$ cat src/rtl/cordic_pkg.sv
// Shared constants and types for the CORDIC core and its fixed-to-float back end.
package cordic_pkg;

  localparam int unsigned CORDIC_W = 32;
  localparam int unsigned FP_EXP_W = 8;
  localparam int unsigned FP_MAN_W = 23;
  localparam int unsigned FP_BIAS  = 127;

  typedef enum logic [1:0] {
    IDLE  = 2'd0,
    NORM  = 2'd1,
    ROUND = 2'd2,
    DONE  = 2'd3
  } f2f_state_t;

endpackage

$ cat src/rtl/lzc32.sv
// Combinational leading-one position encoder for a 32-bit word.
module lzc32 (
  input  logic [31:0] v,
  output logic [4:0]  p,
  output logic        zero
);

  // Ascending scan so the highest set bit wins.
  always_comb begin
    p = 5'd0;
    for (int i = 0; i < 32; i++) begin
      if (v[i]) p = 5'(i);
    end
    zero = ~|v;
  end

endmodule

$ cat src/rtl/cordic_fix2float.sv
// Multi-cycle signed fixed-point to IEEE-754 single converter with
// clk_en/start/done handshake.
module cordic_fix2float
  import cordic_pkg::*;
#(
  parameter int unsigned FRAC_BITS = 31
) (
  input  logic                clock,
  input  logic                aclr_n,
  input  logic                clk_en,
  input  logic                start,
  input  logic [CORDIC_W-1:0] dataa,
  output logic                busy,
  output logic                done,
  output logic [31:0]         result
);

  f2f_state_t          state_q, state_d;
  logic [CORDIC_W-1:0] data_q, data_d;
  logic [CORDIC_W-1:0] norm_q, norm_d;
  logic [FP_EXP_W-1:0] exp_q, exp_d;
  logic                sign_q, sign_d;
  logic [31:0]         result_q, result_d;
  logic                done_q, done_d;
  logic                busy_q, busy_d;

  logic [CORDIC_W-1:0] mag;
  logic [4:0]          lead_p;
  logic                lead_zero;

  assign mag = data_q[CORDIC_W-1] ? (~data_q + 32'd1) : data_q;

  lzc32 u_lzc (
    .v    (mag),
    .p    (lead_p),
    .zero (lead_zero)
  );

  // Rounding fields from the normalized magnitude (bit 31 is the hidden one).
  logic [FP_MAN_W-1:0] man_raw;
  logic                guard_b, sticky_b, round_up;
  logic [FP_MAN_W:0]   man_rnd;

  always_comb begin
    man_raw  = norm_q[30:8];
    guard_b  = norm_q[7];
    sticky_b = |norm_q[6:0];
    round_up = guard_b & (sticky_b | man_raw[0]);
    man_rnd  = {1'b0, man_raw} + (FP_MAN_W + 1)'(round_up);
  end

  always_comb begin
    state_d  = state_q;
    data_d   = data_q;
    norm_d   = norm_q;
    exp_d    = exp_q;
    sign_d   = sign_q;
    result_d = result_q;

    unique case (state_q)
      IDLE: begin
        if (start) begin
          data_d  = dataa;
          state_d = NORM;
        end
      end
      NORM: begin
        sign_d = data_q[CORDIC_W-1];
        if (lead_zero) begin
          norm_d = '0;
          exp_d  = '0;
        end else begin
          norm_d = mag << (5'd31 - lead_p);
          exp_d  = FP_EXP_W'(FP_BIAS + 32'(lead_p) - FRAC_BITS);
        end
        state_d = ROUND;
      end
      ROUND: begin
        // A clear hidden bit means the operand was zero.
        if (!norm_q[31]) begin
          result_d = 32'h0000_0000;
        end else if (man_rnd[FP_MAN_W]) begin
          result_d = {sign_q, exp_q + 8'd1, {FP_MAN_W{1'b0}}};
        end else begin
          result_d = {sign_q, exp_q, man_rnd[FP_MAN_W-1:0]};
        end
        state_d = DONE;
      end
      DONE: begin
        if (start) begin
          data_d  = dataa;
          state_d = NORM;
        end else begin
          state_d = IDLE;
        end
      end
      default: state_d = IDLE;
    endcase

    busy_d = (state_d == NORM) || (state_d == ROUND);
    done_d = (state_d == DONE);
  end

  always_ff @(posedge clock or negedge aclr_n) begin
    if (!aclr_n) begin
      state_q  <= IDLE;
      data_q   <= '0;
      norm_q   <= '0;
      exp_q    <= '0;
      sign_q   <= 1'b0;
      result_q <= '0;
      done_q   <= 1'b0;
      busy_q   <= 1'b0;
    end else if (clk_en) begin
      state_q  <= state_d;
      data_q   <= data_d;
      norm_q   <= norm_d;
      exp_q    <= exp_d;
      sign_q   <= sign_d;
      result_q <= result_d;
      done_q   <= done_d;
      busy_q   <= busy_d;
    end
  end

  assign busy   = busy_q;
  assign done   = done_q;
  assign result = result_q;

endmodule

$ cat config.mk
export PLATFORM = asap7
export DESIGN_NAME = cordic_fix2float
export DESIGN_NICKNAME = d
export VERILOG_FILES = /design/src/rtl/cordic_pkg.sv /design/src/rtl/lzc32.sv /design/src/rtl/cordic_fix2float.sv
export SDC_FILE = /design/constraint.sdc
export NUM_CORES = 1
export LEC_CHECK = 0
export ABC_AREA = 0
export ABC_CLOCK_PERIOD_IN_PS = 460
export BUFFER_PORTS_ARGS = -buffer_cell BUFx4_ASAP7_75t_R
export CORE_ASPECT_RATIO = 0.7
export CORE_MARGIN = 1
export CORE_UTILIZATION = 55
export CORNER = BC
export DETAILED_ROUTE_END_ITERATION = 6
export GPL_TIMING_DRIVEN = 0
export PLACE_DENSITY = 0.76
export SYNTH_ARGS = -nofsm -noshare
export SYNTH_HDL_FRONTEND = slang
export SYNTH_SLANG_ARGS = --single-unit
export TNS_END_PERCENT = 30
$ cat constraint.sdc
# times in ps, capacitances in fF
create_clock -name clock -period 460 [get_ports clock]
set_input_delay 23 -clock clock [delete_from_list [all_inputs] [get_ports clock]]
set_output_delay 23 -clock clock [all_outputs]
set_load 10 [all_outputs]
==> flow_summary_export.csv, run 1 <==
group,metric,value,unit
sta,clock.fmax,2.196,GHz
drt,vias,10350,
drt,drt-pass1-iter-count,4,
sta,worst_pin_slew,232.4,ps
drt,ant_nets,0,
yosys,synth_fa_ha_area_frac,0.001063,
sta,holdWs,-8.075,ps
setup_path,reg2reg_to,"result[27]",
hold_path,hold_path_class,"in2async",
setup_path,cp-end-kind,"flip-flop",
yosys,synth-compound-area-share,0.3260,
cells_and_area,num-nets-final,1224,
yosys,synth_cell_types,41,
yosys,ys_warn_count,1,
cells_and_area,area_growth,19.34,%
drt,drt-total-wl,2968,um
yosys,yosysSeqAreaShare,0.3225,
clock_network,path_clk_slew,25,ps
setup_path,cp-start-kind,"flip-flop",
sta,tns,0,ps
yosys,ys.flop_type,"DFFASRHQNx1",
drt,routed-wl-m4,519,um
global_routing,grt_overflow,0,
cells_and_area,antenna_cells,0,
cells_and_area,final_core_util,0.6635,
yosys,yosysTopAreaCell,"DFFASRHQNx1",
clock_network,insertion_delay,54,ps
setup_path,critical_path_required,510,ps
place,preCtsSetupSlack,-18.50,ps
drt,drt_iter0_drc,319,
sta,drv_slew,0,
yosys,synth_area_per_cell,0.1346,um2
sta,clock_skew,5.194,ps
floorplan,ios,70,
floorplan,core_area,222.0,um2
sta,setup_viol_count_final,0,
yosys,synth_top_area_share,0.3225,
floorplan,die_area,289.3,um2
clock_network,cts_buffers,9,
yosys,synth_common_cells,"DFFASRHQNx1 (105), AO21x1 (87), BUFx2 (63), INVx1 (62), NOR2x1 (58)",
place,dpl.hpwl,2283,um
setup_path,r2r-start,"norm_q[10]",
clock_network,cts_buffer_depth,2,
yosys,yosysMostFrequentCell,"DFFASRHQNx1",
floorplan,die_y,14.53,um
cells_and_area,fillerInstances,1206,
clock_network,cts_sinks,105,
yosys,synthTopCellsByArea,"DFFASRHQNx1 (32%), AO21x1 (6.2%), OA211x2 (4.3%)",
status,outcome,"finished with violations",
global_routing,grt_use_total,0.1242,
yosys,synth_cells,917,
place,gp_congestion,0.6284,
global_routing,grt_max_degree,106,
setup_path,crit_arrival,506,ps
sta,min_period,455.5,ps
cells_and_area,drive_gt1_frac,0.4065,
drt,drc,0,
sta,setup_ws,4.544,ps
setup_path,r2r_setup_slack,5,ps
drt,wl_per_cell,2.310,um
clock_network,root_buffer,"BUFx4",
global_routing,grt_pass1_vias,8868,
yosys,synthArstFlopShare,1.000,
yosys,synth_comb_area_leader,"compound AO/OA/AOI/OAI gates",
place,port_buffers,69,
drt,wl_m2,1143,um
clock_network,tritoncts,"done",
sta,finalCritPeriodShare,0.9901,
drt,post_drt_via_cell_ratio,8.054,
yosys,synth_seq_cells,105,
sta,worst_slew_margin_rel,0.2738,
global_routing,grt_pass1_wl,4554,um
clock_network,htree_levels,3,
yosys,synth_simple_gate_area_share,0.2382,
flow_run,maxCapViolCount,0,
yosys,synthesis.area,123.4,um2
status,violations,"negative hold slack",
setup_path,path_class,"reg2reg",
setup_path,cp_max_fo,5,
sta,hold_viol,7,
yosys,synth-xor-area-share,0.05197,
floorplan,rows,46,
setup_path,reg2regPathDepth,13,
floorplan,die_x,19.91,um
drt,dr_wl_m3,1257,um
floorplan,start_util,0.5560,
-- metrics by stage --
step           area, um2  std cells
4_1_cts            145.2       1266
3_5_place_dp       137.7       1182
5_1_grt            147.3       1285
2_1_floorplan      128.0       1021
3_3_place_gp       137.7       1182
6_report           147.3       1285
-- cell type report --
type                    instances  area, um2  share of cell area
well taps                      92      2.683             0.01821
clock buffers                  10      1.094            0.007424
multi-input cells             685      76.59              0.5199
inverters                      62      2.712             0.01841
plain buffers                  63      4.943             0.03355
tie cells                     105      4.593             0.03118
clock inverters                 6      1.035            0.007028
flip-flops and latches        105      39.80              0.2702
repair buffers                157      13.85             0.09403
-- metal layers --
| metal | part of all wire | GRT usage | up-vias |
|---|---|---|---|
| M1 | - | - | 3786 |
| M2 | 0.39 | 0.3294 | 5576 |
| M3 | 0.42 | 0.2092 | 917 |
| M4 | 0.17 | 0.05663 | 68 |
| M5 | 0.016 | 0.01903 | 2 |
| M6 | 0 | 0 | 0 |
| M7 | 0 | 0 | - |
-- registers in the layout, indices dropped and copies added, names as in the netlist --
name / flops
busy: 1
data_q: 32
done: 1
exp_q: 5
norm_q: 31
result: 32
sign_q: 1
state_q: 2
-- placed cells by master (no fill, tap or decap), types with 4 or more instances in the layout --
cell,Yosys,routed
BUFx2,63,116
DFFASRHQNx1,105,105
TIEHIx1,1,105
AO21x1,87,85
BUFx4,0,78
INVx1,62,62
NOR2x1,58,58
OR3x1,52,51
NAND2x1,52,51
OA211x2,46,46
OA21x2,44,44
AND2x2,40,39
BUFx3,1,30
AO32x1,27,27
OAI21x1,26,26
AND4x1,28,25
AND3x1,23,23
XOR2x2,20,20
OR2x2,20,20
XNOR2x2,20,20
AO211x2,15,15
OAI22x1,15,15
OR4x1,14,14
AO22x1,14,13
AOI21x1,12,12
AO31x2,10,10
AOI211x1,9,9
AOI22x1,8,8
OR3x2,5,6
AO221x1,6,6
OR2x4,5,5
NOR3x1,5,5
OR5x1,4,4
OA31x2,4,4
-- timing repair --
action	4_1_cts	5_1_grt
hold endpoints to repair	33	0
pin swaps	3	10
setup buffers	4	19
endpoints found under the setup margin	24	24
hold buffers	65	0
gates resized for setup	8	19
-- worst max-delay path, cell delays in order (launching register included) --
cell         delay [ps]
DFFASRHQNx1          51
OR5x1                43
OR4x2                40
OR5x1                43
OR4x2                39
OR3x2                31
OR4x2                38
OR3x2                31
OR3x2                31
OR3x2                31
OR3x2                30
NOR2x1               10
INVx1                10
AO32x1               22
-- how the worst max path moves through the flow --
stage | startpoint | to | slack [ps] | cells after the start
after floorplan | norm_q[8] | result[27] | 20 | 13
after global placement | data_q[4] | norm_q[25] | -18 | 15
after detailed placement | data_q[4] | norm_q[25] | -18 | 15
after CTS | norm_q[11] | result[27] | 1 | 13
after global routing | data_q[8] | norm_q[27] | -0.9 | 16
final | norm_q[10] | result[27] | 5 | 13
-- cells by family after synthesis --
group | count (synthesis)
compound gates | 328
simple gates | 316
buf+inv | 126
flops | 105
xor+xnor | 40
fa+ha+maj | 1
other cells | 1
Power of run 1 is left out: the tool's default activity adds up to more than one toggle a clock period on the data nets, which glitch-free logic cannot reach.
==> inputs of run 2 (changes only) <==
Settings changed: CTS_BUF_LIST set to BUFx8_ASAP7_75t_R BUFx16f_ASAP7_75t_R, RECOVER_POWER set to 50.
==> run 2 against run 1 <==
The flow finishes with violations (max-capacitance violations, max-slew violations). Non-clock buffer count shrank 32. Setup slack gained 0.68 ps. Sequential cell count is the same. Final cell count shrank 2.5%. Hold slack gained 14 ps. Critical endpoint is now norm_q[25].
==> flow_summary_export.csv, run 2 (synthesis results as in run 1) <==
group,metric,value,unit
hold_path,hold_path_class,"in2reg",
setup_path,cp-end-kind,"flip-flop",
sta,setup_viol_count_final,0,
sta,clock_skew,3.465,ps
drt,wl_m2,1155,um
clock_network,root_buffer,"BUFx8",
global_routing,m3_usage,0.2051,
sta,holdWs,5.487,ps
sta,setup_ws,5.228,ps
floorplan,die_area,289.3,um2
drt,dr_wl_m3,1224,um
clock_network,path_clk_slew,17,ps
sta,finalCritPeriodShare,0.9886,
sta,min_period,454.8,ps
floorplan,die_x,19.91,um
setup_path,critical_path_required,491,ps
floorplan,die_y,14.53,um
place,dpl.hpwl,2283,um
clock_network,insertion_delay,45,ps
cells_and_area,drive_gt1_frac,0.3910,
drt,drt-total-wl,2939,um
global_routing,grt_use_total,0.1231,
setup_path,critPathSlowestCell,"DFFASRHQNx1",
clock_network,tritoncts,"done",
place,port_buffers,69,
setup_path,cp_max_fo,10,
clock_network,htree_levels,3,
sta,clock.fmax,2.199,GHz
clock_network,cts_buffer_depth,2,
setup_path,cp_cell_sequence,"BUFx3 -> AND4x2 -> AND4x1 -> BUFx4f -> AO31x2 -> XOR2x2 -> OR3x1 -> OR5x1 -> AND4x1 -> OA21x2 -> BUFx2 -> OA211x2 -> OR3x1 -> NAND3x1 -> AND3x1 -> OA31x2",
global_routing,grt_pass1_vias,8707,
cells_and_area,final_core_util,0.6554,
place,placedCellCount,1182,
cells_and_area,antenna_cells,0,
setup_path,cp-start-kind,"flip-flop",
cells_and_area,num-nets-final,1192,
place,preCtsSetupSlack,-18.50,ps
clock_network,cts_sinks,105,
global_routing,grt_max_degree,106,
drt,wl_per_cell,2.346,um
cells_and_area,final_cell_mix,"DFFASRHQNx1 (105), TIEHIx1 (105), BUFx2 (88), AO21x1 (85), BUFx4 (65)",
cells_and_area,stdcell_count,1253,
global_routing,grt.busiest_layer,"M2",
global_routing,grtUsagem4,0.05636,
status,violations,"max-capacitance violations, max-slew violations",
global_routing,grt_use_m2,0.3281,
global_routing,grt_pass1_wl,4500,um
drt,vias,10240,
cells_and_area,area_growth,17.87,%
clock_network,cts_buffers,9,
sta,drv_slew,106,
drt,drt-pass1-iter-count,4,
sta,hold_viol,0,
floorplan,start_util,0.5560,
sta,worst_pin_slew,372.3,ps
global_routing,grt_overflow,0,
sta,worst_slew_margin_rel,-0.1635,
drt,post_drt_via_cell_ratio,8.170,
drt,ant_nets,0,
drt,drt_iter0_drc,339,
setup_path,cp_slowest_stage_delay,40,ps
setup_path,path_class,"reg2reg",
status,outcome,"finished with violations",
drt,drc,0,
place,gp_congestion,0.6284,
flow_run,maxCapViolCount,1,
setup_path,crit_arrival,486,ps
floorplan,ios,70,
floorplan,rows,46,
drt,routed-wl-m4,507,um
floorplan,core_area,222.0,um2
run 2: cell count changes in the layout (fill, tap and decap cells not counted):
cell    previous run  this run
BUFx6f             3         2
INVx2              0         1
BUFx4f             2         3
INVx1             62        61
BUFx2            116        88
BUFx4             78        65
BUFx8              1        10
run 2: worst paths after layout:
kind,end,from,cells past startpoint,slack [ps]
max reg2reg,norm_q[25],data_q[2],16,5
min reg2reg,result[31],result[31],1,38
max in group asynchronous,data_q[3],aclr_n,1,328
max,norm_q[25],data_q[2],16,5
min,data_q[24],dataa[24],3,5
min in group asynchronous,result[29],aclr_n,1,41
run 2: per-layer routing:
metal  vias to the layer above  share of wire
M5                           2          0.017
M6                           0              0
M7                           -              0
M1                        3722              -
M3                         886           0.42
M2                        5550           0.39
M4                          77           0.17
run 2: repair_timing:
item / CTS / global route
gates cloned: 0 / 0
endpoints found under the setup margin: 22 / 20
pin swaps: 2 / 12
hold buffers: 32 / 0
endpoints found under the hold margin: 32 / 0
resized for setup: 6 / 20
setup buffers: 3 / 21
run 2: worst max-delay path, delay by kind of cell (launching register included):
kind            cells  cell delay [ps]
buf+inv             3               62
xor+xnor            1               26
simple gates        8              210
compound gates      4               94
flops               1               40
run 2: stage by stage:
step	instance area [um2]	TNS [ps]
after CTS	143.2	0
final	145.5	0
after global placement	137.7	-137.5
after global routing	145.5	-1.497
after detailed placement	137.7	-166.2
after floorplan	128.0	0
run 2: layout make-up:
| class | instances | area [um2] |
|---|---|---|
| Buffer | 63 | 4.899 |
| Clock buffer | 10 | 1.750 |
| Clock inverter | 6 | 1.035 |
| Fill cell | 1199 | 76.50 |
| Inverter | 62 | 2.726 |
| Multi-Input combinational cell | 685 | 76.59 |
| Sequential cell | 105 | 39.80 |
| Tap cell | 92 | 2.683 |
| Tie cell | 105 | 4.593 |
| Timing Repair Buffer | 125 | 11.42 |
Power of run 2 is left out for the same reason.
==> inputs of run 3 (changes only) <==
Settings changed: CORE_ASPECT_RATIO 0.7 to 0.75, SYNTH_HIERARCHICAL set to 1, SYNTH_MINIMUM_KEEP_SIZE set to 0.
==> run 3 against run 2 <==
The flow finishes with violations (max-capacitance violations, max-slew violations, negative setup slack). Sequential share of layout area shrank 1.2 points. Setup slack worse by 6.0 ps. Non-clock buffer count rose by 33. First-iteration DRC count rose by 31%. Area after synthesis rose by 4.0%. Via count up 11%. Global-route usage rose by 1.2 points. Clock skew rose by 0.29 ps. Hold slack got worse by 0.069 ps.
==> flow_summary_export.csv, run 3 <==
group,metric,value,unit
status,outcome,"finished with violations",
status,violations,"max-capacitance violations, max-slew violations, negative setup slack",
clock_network,cts_buffer_depth,2,
yosys,yosysTopAreaCell,"DFFASRHQNx1",
drt,post_drt_via_cell_ratio,8.311,
setup_path,cp_num_buf_inv,4,
clock_network,htree_levels,3,
yosys,synth_common_cells,"INVx1 (108), DFFASRHQNx1 (107), AO21x1 (93), BUFx2 (71), AND2x2 (60)",
setup_path,cp_slowest_stage_delay,43,ps
sta,clock.fmax,2.170,GHz
drt,wl_m2,1220,um
global_routing,grt_pass1_vias,9696,
clock_network,insertion_delay,46,ps
drt,drt-total-wl,3371,um
yosys,synth_top_area_share,0.3160,
place,gp_congestion,0.6504,
floorplan,rows,48,
sta,worst_pin_slew,429.4,ps
yosys,synth_comb_area_leader,"compound AO/OA/AOI/OAI gates",
yosys,synth_cells,1005,
yosys,synthArstFlopShare,1.000,
sta,worst_slew_margin_rel,-0.3417,
floorplan,core_area,228.1,um2
yosys,ys_warn_count,33,
drt,vias,11400,
clock_network,cts_sinks,107,
clock_network,cts_buffers,9,
hold_path,hold_path_class,"in2reg",
floorplan,die_x,19.64,um
flow_run,maxCapViolCount,1,
clock_network,path_clk_slew,17,ps
setup_path,critPathSlowestCell,"DFFASRHQNx1",
yosys,synth_simple_gate_area_share,0.2592,
drt,drc,0,
global_routing,grt_pass1_wl,5129,um
floorplan,die_y,15.23,um
floorplan,die_area,299.1,um2
setup_path,cp-start-kind,"flip-flop",
cells_and_area,drive_gt1_frac,0.3840,
setup_path,cp-end-kind,"flip-flop",
sta,rsz0062_at_grt,"true",
yosys,ys.flop_type,"DFFASRHQNx1",
setup_path,cp_cell_sequence,"BUFx6f -> BUFx2 -> BUFx2 -> OAI21x1 -> AND2x2 -> AO21x1 -> OA21x2 -> OA211x2 -> OAI22x1 -> OA21x2 -> OA22x2 -> BUFx6f -> OR2x2 -> OA211x2 -> OAI21x1 -> AND4x2 -> OA22x2 -> OA221x2 -> AO32x1 -> AO21x1",
drt,drt_iter0_drc,444,
yosys,synth_cell_types,42,
floorplan,start_util,0.5626,
cells_and_area,fillerInstances,1239,
place,port_buffers,69,
place,dpl_cell_area,142.9,um2
sta,drv_slew,108,
yosys,synth-compound-area-share,0.3197,
setup_path,critical_path_required,491,ps
global_routing,grt_overflow,0,
setup_path,r2r-start,"data_q[31]",
setup_path,worstSetupStartpoint,"data_q[31]",
drt,dr_wl_m3,1482,um
setup_path,path_class,"reg2reg",
sta,min_period,460.7,ps
sta,hold_viol,0,
sta,tns,-0.7251,ps
cells_and_area,postLayoutCellArea,155.1,um2
yosys,yosysSeqAreaShare,0.3160,
yosys,synthTopCellsByArea,"DFFASRHQNx1 (32%), AO21x1 (6.3%), AO32x1 (4.2%)",
sta,clock_skew,3.750,ps
global_routing,grt_use_total,0.1355,
yosys,yosysMostFrequentCell,"INVx1",
drt,ant_nets,0,
sta,setup_ws,-0.7251,ps
sta,setup_viol_count_final,1,
sta,finalCritPeriodShare,1.002,
floorplan,ios,70,
sta,holdWs,5.417,ps
global_routing,grt_max_degree,108,
cells_and_area,final_core_util,0.6799,
drt,routed-wl-m4,612,um
yosys,synth_fa_ha_area_frac,0.001022,
setup_path,crit_arrival,492,ps
place,dpl.hpwl,2496,um
clock_network,tritoncts,"done",
hold_path,hp-start,"dataa[17]",
cells_and_area,num-nets-final,1307,
cells_and_area,area_growth,20.86,%
yosys,synth_area_per_cell,0.1277,um2
setup_path,critical_path.top_delay_family,"compound AO/OA/AOI/OAI gates",
setup_path,cp_max_fo,10,
drt,drt-pass1-iter-count,4,
cells_and_area,final_cell_mix,"INVx1 (107), DFFASRHQNx1 (107), TIEHIx1 (107), AO21x1 (91), BUFx2 (83)",
yosys,synth_seq_cells,107,
drt,wl_per_cell,2.457,um
yosys,synth-xor-area-share,0.02499,
yosys,synthesis.area,128.3,um2
cells_and_area,antenna_cells,0,
clock_network,root_buffer,"BUFx8",
==> run 3: layout make-up <==
| class | instances | area (um2) | area share |
|---|---|---|---|
| multi-input combinational | 715 | 78.76 | 0.5078 |
| tap | 96 | 2.799 | 0.01805 |
| clock inverter | 7 | 1.035 | 0.006674 |
| sequential | 107 | 40.56 | 0.2615 |
| clock buffer | 9 | 1.575 | 0.01015 |
| timing repair buffer | 151 | 13.76 | 0.08873 |
| buffer | 70 | 7.057 | 0.04549 |
| tie | 107 | 4.680 | 0.03017 |
| inverter | 110 | 4.884 | 0.03149 |
==> run 3: what timing repair did <==
action,in CTS,in global routing
pin swaps,6,26
setup buffers,13,33
hold buffers,32,0
hold endpoints to repair,32,0
setup endpoints to repair,28,20
cloned,1,3
gates resized for setup,55,27
==> run 3: worst min-delay path, stage by stage <==
cell and delay (ps):
BUFx2 10, BUFx4 17, AO21x1 15
==> run 3: path summary, 6_finish.rpt <==
check | to | slack [ps] | cells after the start
worst max-delay path | norm_q[30] | -0.7 | 20
worst min register to register | result[21] | 39 | 1
max in group asynchronous | result[18] | 316 | 1
worst min-delay path | data_q[17] | 5 | 3
min in group asynchronous | data_q[8] | 28 | 1
worst max register to register | norm_q[30] | -0.7 | 20
==> run 3: cell families (layout without fill, tap and decap cells) <==
| group | after synthesis | after routing |
|---|---|---|
| adder cells (fa/ha/maj) | 1 | 1 |
| flip-flops | 107 | 107 |
| XOR/XNOR | 20 | 20 |
| AND/OR/NAND/NOR | 361 | 361 |
| other | 1 | 107 |
| AO/OA/AOI/OAI | 333 | 333 |
| buffers and inverters | 182 | 347 |
==> run 3: per-stage QoR <==
stage	cells	setup slack (ps)
2_1_floorplan	1111	0.9809
3_3_place_gp	1276	-53.48
3_5_place_dp	1276	-52.60
4_1_cts	1338	0.6945
5_1_grt	1372	-5.520
6_report	1372	-0.7251
==> run 3: per-layer routing <==
| layer | global-route usage | part of all wire | up-vias |
|---|---|---|---|
| M2 | 0.3517 | 0.36 | 6142 |
| M4 | 0.05687 | 0.18 | 80 |
| M1 | - | - | 4092 |
| M3 | 0.2400 | 0.44 | 1085 |
| M7 | 0 | 0 | - |
| M5 | 0.01733 | 0.015 | 4 |
| M6 | 0 | 0.0012 | 0 |
Power of run 3 is left out for the same reason.
